### config.mk
export PLATFORM = ihp-sg13g2
export DESIGN_NAME = debug_run_controller
export DESIGN_NICKNAME = d
export VERILOG_FILES = /design/src/rtl/debug_run_controller_pkg.sv /design/src/rtl/debug_run_controller_breakpoint_unit.sv /design/src/rtl/debug_run_controller.sv
export SDC_FILE = /design/constraint.sdc
export NUM_CORES = 1
export LEC_CHECK = 0
export BUFFER_PORTS_ARGS = -buffer_cell sg13g2_buf_2
export CORE_MARGIN = 25
export CORE_UTILIZATION = 35
export CTS_BUF_LIST = sg13g2_buf_4 sg13g2_buf_8
export DETAILED_ROUTE_END_ITERATION = 16
export GPL_TIMING_DRIVEN = 0
export SLEW_MARGIN = 10
export SYNTH_ARGS = -nofsm -noshare
export SYNTH_HDL_FRONTEND = slang
export SYNTH_SLANG_ARGS = --single-unit
### constraint.sdc
create_clock -name i_Clock -period 4.07 [get_ports i_Clock]
set_input_delay 0.2035 -clock i_Clock [delete_from_list [all_inputs] [get_ports i_Clock]]
set_output_delay 0.2035 -clock i_Clock [all_outputs]
set_load 0.02 [all_outputs]
### src/rtl/debug_run_controller_pkg.sv
// Shared state encodings and halt cause codes for the debug run controller.
package debug_run_controller_pkg;

  typedef enum logic [1:0] {
    s_RUN      = 2'd0,
    s_HALTING  = 2'd1,
    s_HALTED   = 2'd2,
    s_STEPPING = 2'd3
  } state_e;

  typedef enum logic [1:0] {
    CAUSE_NONE       = 2'd0,
    CAUSE_HOST       = 2'd1,
    CAUSE_BREAKPOINT = 2'd2,
    CAUSE_STEP       = 2'd3
  } cause_e;

  // The core is held in HALTING (draining) and HALTED; it runs otherwise.
  function automatic logic is_stalled(input state_e s);
    return (s == s_HALTING) || (s == s_HALTED);
  endfunction

endpackage

### src/rtl/debug_run_controller_breakpoint_unit.sv
// PC breakpoint slots with parallel compare and lowest-index priority encode.
module breakpoint_unit #(
  parameter int NUM_BREAKPOINTS = 4
) (
  input  logic        i_Clock,
  input  logic        i_Reset,
  input  logic        i_Bp_Write,
  input  logic [2:0]  i_Bp_Index,
  input  logic [31:0] i_Bp_Addr,
  input  logic        i_Bp_Enable,
  input  logic [31:0] i_PC,
  output logic        o_Match,
  output logic [2:0]  o_Index
);

  logic [NUM_BREAKPOINTS-1:0] hit;

  // Slot indices with no generated slot never match, so out-of-range writes drop out.
  for (genvar gi = 0; gi < NUM_BREAKPOINTS; gi++) begin : g_slot
    logic [31:0] addr_reg;
    logic        enable_reg;

    always_ff @(posedge i_Clock or posedge i_Reset) begin
      if (i_Reset) begin
        addr_reg   <= '0;
        enable_reg <= 1'b0;
      end else if (i_Bp_Write && (i_Bp_Index == 3'(gi))) begin
        addr_reg   <= i_Bp_Addr;
        enable_reg <= i_Bp_Enable;
      end
    end

    assign hit[gi] = enable_reg && (addr_reg == i_PC);
  end

  always_comb begin
    o_Match = |hit;
    o_Index = 3'd0;
    for (int i = NUM_BREAKPOINTS - 1; i >= 0; i--) begin
      if (hit[i]) o_Index = 3'(i);
    end
  end

endmodule

### src/rtl/debug_run_controller.sv
// Debug run control: halt/resume, N-instruction stepping and PC breakpoints,
// with a pipeline-drain handshake before debug access is granted.
module debug_run_controller
  import debug_run_controller_pkg::*;
#(
  parameter int NUM_BREAKPOINTS = 4,
  parameter int STEP_WIDTH      = 16,
  parameter int HALT_ON_RESET   = 0
) (
  input  logic                  i_Clock,
  input  logic                  i_Reset,
  input  logic                  i_Halt_Req,
  input  logic                  i_Resume_Req,
  input  logic                  i_Step_Req,
  input  logic [STEP_WIDTH-1:0] i_Step_Count,
  input  logic                  i_Bp_Write,
  input  logic [2:0]            i_Bp_Index,
  input  logic [31:0]           i_Bp_Addr,
  input  logic                  i_Bp_Enable,
  input  logic [31:0]           i_PC,
  input  logic                  i_Instr_Retire,
  input  logic                  i_Pipeline_Flushed,
  output logic                  o_Stall_Cpu,
  output logic                  o_Halted,
  output logic                  o_Halt_Event,
  output logic [1:0]            o_Halt_Cause,
  output logic [2:0]            o_Bp_Hit_Index
);

  localparam state_e RESET_STATE = (HALT_ON_RESET != 0) ? s_HALTING : s_RUN;
  localparam cause_e RESET_CAUSE = (HALT_ON_RESET != 0) ? CAUSE_HOST : CAUSE_NONE;

  state_e                state_reg, state_next;
  cause_e                cause_reg, cause_next;
  logic [2:0]            hit_index_reg, hit_index_next;
  logic [STEP_WIDTH-1:0] step_reg, step_next;
  logic                  suppress_reg, suppress_next;
  logic                  event_reg, event_next;
  logic                  stall_reg;
  logic                  bp_match;
  logic [2:0]            bp_index;
  logic                  bp_hit;

  breakpoint_unit #(
    .NUM_BREAKPOINTS(NUM_BREAKPOINTS)
  ) u_breakpoint_unit (
    .i_Clock    (i_Clock),
    .i_Reset    (i_Reset),
    .i_Bp_Write (i_Bp_Write),
    .i_Bp_Index (i_Bp_Index),
    .i_Bp_Addr  (i_Bp_Addr),
    .i_Bp_Enable(i_Bp_Enable),
    .i_PC       (i_PC),
    .o_Match    (bp_match),
    .o_Index    (bp_index)
  );

  // Suppression keeps us from re-halting on the breakpoint we just resumed from.
  assign bp_hit = bp_match && !suppress_reg;

  always_comb begin
    state_next     = state_reg;
    cause_next     = cause_reg;
    hit_index_next = hit_index_reg;
    step_next      = step_reg;
    suppress_next  = suppress_reg;
    event_next     = 1'b0;

    case (state_reg)
      s_RUN: begin
        if (i_Instr_Retire) suppress_next = 1'b0;
        if (i_Halt_Req) begin
          state_next = s_HALTING;
          cause_next = CAUSE_HOST;
        end else if (bp_hit) begin
          state_next     = s_HALTING;
          cause_next     = CAUSE_BREAKPOINT;
          hit_index_next = bp_index;
        end
      end

      s_STEPPING: begin
        if (i_Instr_Retire) begin
          suppress_next = 1'b0;
          if (step_reg != '0) step_next = step_reg - STEP_WIDTH'(1);
        end
        if (i_Halt_Req) begin
          state_next = s_HALTING;
          cause_next = CAUSE_HOST;
        end else if (bp_hit) begin
          state_next     = s_HALTING;
          cause_next     = CAUSE_BREAKPOINT;
          hit_index_next = bp_index;
        end else if (i_Instr_Retire && (step_reg == STEP_WIDTH'(1))) begin
          state_next = s_HALTING;
          cause_next = CAUSE_STEP;
        end
      end

      // Retirements seen here are the pipeline draining and are not counted.
      s_HALTING: begin
        if (i_Pipeline_Flushed) begin
          state_next = s_HALTED;
          event_next = 1'b1;
        end
      end

      s_HALTED: begin
        if (i_Step_Req) begin
          state_next    = s_STEPPING;
          step_next     = (i_Step_Count == '0) ? STEP_WIDTH'(1) : i_Step_Count;
          suppress_next = 1'b1;
        end else if (i_Resume_Req) begin
          state_next    = s_RUN;
          suppress_next = 1'b1;
        end
      end

      default: state_next = s_RUN;
    endcase
  end

  always_ff @(posedge i_Clock or posedge i_Reset) begin
    if (i_Reset) begin
      state_reg     <= RESET_STATE;
      cause_reg     <= RESET_CAUSE;
      hit_index_reg <= 3'd0;
      step_reg      <= '0;
      suppress_reg  <= 1'b0;
      event_reg     <= 1'b0;
      stall_reg     <= (HALT_ON_RESET != 0);
    end else begin
      state_reg     <= state_next;
      cause_reg     <= cause_next;
      hit_index_reg <= hit_index_next;
      step_reg      <= step_next;
      suppress_reg  <= suppress_next;
      event_reg     <= event_next;
      stall_reg     <= is_stalled(state_next);
    end
  end

  assign o_Stall_Cpu    = stall_reg;
  assign o_Halted       = (state_reg == s_HALTED);
  assign o_Halt_Event   = event_reg;
  assign o_Halt_Cause   = cause_reg;
  assign o_Bp_Hit_Index = hit_index_reg;

endmodule

==> flow_summary.ini, run 1 <==
[setup_path]
arrival_ps = 1780
ff2ff_path_depth = 8
required_ps = 3870
worst-r2r-setup-slack_ps = 2270
worstReg2RegStart = u_breakpoint_unit.g_slot[0].addr_reg[8]$_DFFE_PP0P_
crit_path_max_fanout = 8
critPathKind = flop to output port
timing.rr.end = o_Stall_Cpu$_DFF_PP0_
crit_path_start_kind = flop
cp-end-kind = output port

[power_and_ir_drop]
p_leak_nw = 1660
peakVddDrop_mv = 4.72
powerDensity_nw_per_um2 = 291

[timing]
min_period_ps = 1980
final-hold-violation-count = 0
holdWs_ps = 58.4
fin_skew_ps = 8.31
finalCritPeriodShare_pct = 48.7
setup_violations = 0
drv_fanout = 1
fin_ws_ps = 2090
worst_pin_slew_ps = 595
rsz0062_at_grt = false
slew_violations = 0
timing.fmax_mhz = 504
slew_headroom_pct = 76.3

[logic_synthesis]
synth_fp_nets = 826
synthFlopType = dfrbpq_1
syn_area_um2 = 15000
synth_area_per_cell_um2 = 20.4
synthTopCellsByArea = dfrbpq_1 51%, mux2_1 16%, xor2_1 8.2%
synth_warnings = 1
synth_cell_type_count = 32
ys_ff_latch = 157
seq_area_frac_synth_pct = 51.4
yosysTopAreaCell = dfrbpq_1
synth_cells = 734
synth_top_area_share_pct = 51.4

[routing]
vias = 6372
metal2_length_um = 17500
drc = 0
ant_nets = 0
dr_wl_metal3_um = 17000
dr.pass1.iters = 5
first_iter_violations = 340
metal4_length_um = 1510
viasPerCell = 6.90
wirelength_um = 36000
wl_per_cell_um = 39.0

[cts]
clockBufferDepth = 3
hold_buffers = 0
postCtsSetupRepairBufs = 0
clock_latency_ps = 310
clock-sinks = 157
root_buffer = buf_8
cts_tree = done
cts_buffers = 49
h-tree-depth = 5
cts.repair.resized = 0
clk_pin_slew_ps = 30

[worst_hold_path]
hold_start = i_Pipeline_Flushed
holdPathStages = 2
min_to = state_reg[0]$_DFF_PP0_
hp-class = input pin to flop

[placed_design]
portBuffers = 88
gp_congestion = 0.552
placedCellCount = 872
postPlaceCellArea_um2 = 16100
dp_slack_ps = 2200
hpwlAfterDp_um = 29000

[grt]
antenna_found_initial = 0
grt_pass1_wl_um = 52300
overflow = 0
grt_usage_pct = 7.27
grt_start_max_net_pins = 17
grt_pass1_vias = 6685

[final_layout]
stdcell_area_um2 = 17300
largest_reg_flops = 128
finalNonFillerCells = 924
n_antenna_cell = 0
final_common_cell = dfrbpq_1
final_cell_mix = 157 x dfrbpq_1, 133 x mux2_1, 95 x buf_2
layout.nets = 1015
utilization_pct = 41.1
layout-drive-gt1-share_pct = 16.6
area_growth_pct = 15.6

[floorplan]
fp.dieH_um = 257
row_count = 54
die_x_um = 257
n_tap_cell = 0
fp.coreArea_um2 = 42000
fp.dieArea_um2 = 65900
initial_utilization_pct = 35.6
pin_count = 100

[run_status]
status = finished with violations
violations = max-fanout violations

[flow_run]
maxCapViolCount = 0
[logic make-up (layout without fill, tap and decap cells)]
family	after synthesis	in the layout	share of synthesized area, %
buf+inv	60	250	3.07
compound gates	66	66	4.45
simple gates	192	192	12.7
other cells	1	1	0.0485
xor+xnor	125	125	12.1
flops	157	157	51.4
mux	133	133	16.1
[routing by layer]
layer	GRT usage [%]	part of all wire, %
Metal2	17.1	49
Metal3	12.1	47
Metal4	0.410	4.2
Metal5	0	0
[power breakdown]
part	total, mW	internal [mW]	switching [mW]
combinational	0.917	0.425	0.492
clock	1.37	0.883	0.489
sequential	2.74	2.57	0.174
total	5.03	3.88	1.15
[layout make-up]
class	instances	area [um2]
plain buffers	41	356
tie cells	1	7.26
multi-input cells	516	6800
inverters	19	103
repair buffers	138	1160
flip-flops and latches	157	7690
clock buffers	49	1160
fillers	2508	24700
clock inverters	3	16.3
[worst max-delay path, stage by stage (launching register included)]
cell	delay, ps
dfrbpq_1	170
buf_1	80
buf_1	170
nand2b_1	140
inv_1	70
buf_1	100
buf_1	190
buf_1	170
buf_1	220
buf_2	160
[through the flow]
step                      TNS, ps  total power, mW
after global routing            0             5.21
after floorplan                 0             3.34
after detailed placement        0             3.65
after CTS                       0             5.03
after global placement     -20770             3.64
final                           0             5.03
[synthesized netlist by cell type (all sizes together) (18+ instances only)]
cell type  count
dfrbpq       157
nand4         23
buf           41
nand3         28
o21ai         27
xor2          84
inv           19
xnor2         41
nor4          48
nand2         18
a21oi         20
mux2         133
[worst max path at each step]
stage,depth (start not counted),start,to,slack (ps)
after global routing,9,state_reg[1]$_DFF_PP0_,o_Halted,1940
after floorplan,1,i_Reset,o_Bp_Hit_Index[0]$_DFFE_PP0P_,990
final,9,state_reg[1]$_DFF_PP0_,o_Halted,2090
after global placement,2,i_Reset,o_Halt_Cause[1]$_DFFE_PP0P_,-190
after CTS,9,state_reg[1]$_DFF_PP0_,o_Halted,2080
after detailed placement,9,i_PC[27],o_Stall_Cpu$_DFF_PP0_,2200
No activity file was read; power rests on OpenSTA's default activity.
==> run 2, diff against run 1 <==
- ABC_AREA: not set -> 1
- clock period: 4.07 -> 1.82 ns (I/O delays scaled with it)
==> run 2 against run 1 <==
Effect of this change:
- the run still ends with max-fanout violations unresolved
- sequential power is 120% higher
- cell area is 17% higher
- area after synthesis is 17% higher
- clock-buffer cell count stayed put
- cell count is 72% higher
- hold slack worse by 27 ps
- non-clock buffer count is 50 higher
- largest power group unchanged
- flip-flop and latch count stayed put
- total power is 130% higher
==> flow_summary.ini, run 2 <==
[run_status]
status = finished with violations
violations = max-fanout violations

[setup_path]
cp_slowest_stage_delay_ps = 200
crit_buf_inv = 2
critPathKind = flop to flop
arrival_ps = 1940
cp_slowest_cell = dfrbpq_2
cp_common_cell = nand2_2
crit_path_max_fanout = 8
cp_top_family = simple AND/OR/NAND/NOR gates
crit_path_start_kind = flop
required_ps = 2000
path_cells = nor2_2, nand2_2, nor2_2, nand2_2, nor2_2, nand2_2, nor2_2, nand2_2, nor2_2, nand2_2, nor2_2, nand2_2, nand2b_2, nand2_2, buf_4, buf_4, o21ai_1
cp-end-kind = flop

[worst_hold_path]
hp-class = input pin to flop

[power_and_ir_drop]
powerDensity_nw_per_um2 = 574
peakVddDrop_mv = 19.8
p_leak_nw = 1860

[cts]
h-tree-depth = 5
clockBufferDepth = 3
cts_buffers = 49
clock-sinks = 157
cts_tree = done
clk_pin_slew_ps = 30
root_buffer = buf_8
clock_latency_ps = 310

[logic_synthesis]
seq_area_frac_synth_pct = 44.0
ys_top_cells_by_count = 394 x nand2_1, 191 x o21ai_1, 165 x nor2_1
synth_warnings = 1
synth_top_area_share_pct = 44.0
yosysMostFrequentCell = nand2_1
synth_cell_type_count = 30
ys_ff_latch = 157
synth_fp_nets = 1458
synthFlopType = dfrbpq_1
yosysTopAreaCell = dfrbpq_1
syn_area_um2 = 17500
synth_area_per_cell_um2 = 12.8
synthTopCellsByArea = dfrbpq_1 44%, nand2_1 16%, o21ai_1 9.9%
synth_cells = 1366

[timing]
final-hold-violation-count = 0
fin_skew_ps = 12.5
worst_pin_slew_ps = 311
fin_ws_ps = 62.0
timing.fmax_mhz = 569
setup_violations = 0
drv_fanout = 1
finalCritPeriodShare_pct = 96.6
min_period_ps = 1760
slew_headroom_pct = 87.6
fin_setup_tns_ps = 0
slew_violations = 0
rsz0062_at_grt = true

[floorplan]
initial_utilization_pct = 35.8
pin_count = 100
fp.dieArea_um2 = 74800
fp.dieH_um = 274
n_tap_cell = 0
die_x_um = 274
row_count = 58
fp.coreArea_um2 = 48800

[placed_design]
postPlaceCellArea_um2 = 18600
portBuffers = 75
dp_slack_ps = -96.0
hpwlAfterDp_um = 44400
gp_congestion = 0.619
placedCellCount = 1504

[final_layout]
utilization_pct = 41.4
layout.nets = 1679
largest_reg_flops = 128
area_growth_pct = 15.5
layout-drive-gt1-share_pct = 11.0
finalNonFillerCells = 1588
stdcell_area_um2 = 20200
final_cell_mix = 394 x nand2_1, 191 x o21ai_1, 164 x nor2_1
final_common_cell = nand2_1
n_antenna_cell = 0

[routing]
vias = 9961
drc = 0
dr.pass1.iters = 5
wl_per_cell_um = 33.5
wirelength_um = 53200
viasPerCell = 6.27
first_iter_violations = 915
ant_nets = 0

[flow_run]
maxCapViolCount = 0

[grt]
grt_usage_pct = 9.30
grt_start_max_net_pins = 17
grt_pass1_wl_um = 75500
antenna_found_initial = 0
overflow = 0
grt_pass1_vias = 9642
## run 2: cell count changes after synthesis, sizes merged, moves of 18 or more
cell and delta:
nor2 +160, buf +18, xor2 -68, inv +133, nor2b +19, nand2b +22, nor4 -44, mux2 -132
nand2 +383, o21ai +164
## run 2: through the flow
| stage | total power [mW] | hold WS (ps) |
|---|---|---|
| 3_5_place_dp | 8.39 | 270 |
| 6_report | 11.6 | 31.0 |
| 4_1_cts | 11.5 | 3.21 |
| 5_1_grt | 12.1 | 1.50 |
| 2_1_floorplan | 7.55 | 184 |
| 3_3_place_gp | 8.30 | 263 |
## run 2: report_power, final
part | switching (mW) | internal, mW
sequential | 0.469 | 5.66
combinational | 1.44 | 0.943
clock | 1.10 | 1.97
## run 2: cell type report
| class | instances | area [um2] |
|---|---|---|
| buffer | 59 | 517 |
| clock buffer | 49 | 1160 |
| clock inverter | 3 | 16.3 |
| fill | 3186 | 28600 |
| inverter | 152 | 831 |
| multi-input combinational | 997 | 8470 |
| sequential | 157 | 7690 |
| tie | 1 | 7.26 |
| timing repair buffer | 170 | 1510 |
## run 2: kinds of logic (layout without fill, tap and decap cells)
| logic type | Yosys count | in the layout | synth area share, % |
|---|---|---|---|
| buffers and inverters | 211 | 433 | 7.70 |
| multiplexers | 1 | 1 | 0.104 |
| XOR/XNOR | 54 | 54 | 4.48 |
| AND/OR/NAND/NOR | 713 | 713 | 31.6 |
| flip-flops | 157 | 157 | 44.0 |
| other | 1 | 1 | 0.0415 |
| AO/OA/AOI/OAI | 229 | 229 | 12.1 |
## run 2: final timing paths
| kind | start | end | slack [ps] | depth (start not counted) |
|---|---|---|---|---|
| min in group asynchronous | i_Reset | u_breakpoint_unit.g_slot[2].addr_reg[3]$_DFFE_PP0P_ | 150 | 3 |
| max in group asynchronous | i_Reset | u_breakpoint_unit.g_slot[0].addr_reg[29]$_DFFE_PP0P_ | 820 | 6 |
| hold reg to reg | o_Halt_Cause[1]$_DFFE_PP0P_ | o_Halt_Cause[1]$_DFFE_PP0P_ | 290 | 2 |
| setup reg to reg | step_reg[0]$_DFFE_PP0P_ | step_reg[8]$_DFFE_PP0P_ | 60 | 17 |
| hold / removal | i_Bp_Addr[18] | u_breakpoint_unit.g_slot[1].addr_reg[18]$_DFFE_PP0P_ | 30 | 3 |
| setup / recovery | step_reg[0]$_DFFE_PP0P_ | step_reg[8]$_DFFE_PP0P_ | 60 | 17 |
## run 2: repair_timing
| action | 4_1_cts | 5_1_grt |
|---|---|---|
| gates resized for setup | 3 | 10 |
| pin swaps | 0 | 10 |
| setup buffers | 0 | 21 |
| hold buffers | 9 | 3 |
| setup endpoints to repair | 10 | 18 |
| endpoints found under the hold margin | 17 | 3 |
## run 2: routing by layer
metal	wire length, um	GRT usage [%]	share of wire [%]	up-vias
Metal3	24500	15.5	46	452
Metal2	24600	21.7	46	4643
Metal4	4060	0.633	7.6	14
Metal5	122	0	0.23	-
Metal1	-	-	-	4852
## run 2: worst register-to-register path: cells and delay by family, from the launching register on
family | cells | stage delay (ps)
AND/OR/NAND/NOR | 14 | 1130
flip-flops | 1 | 200
buffers and inverters | 2 | 190
AO/OA/AOI/OAI | 1 | 100
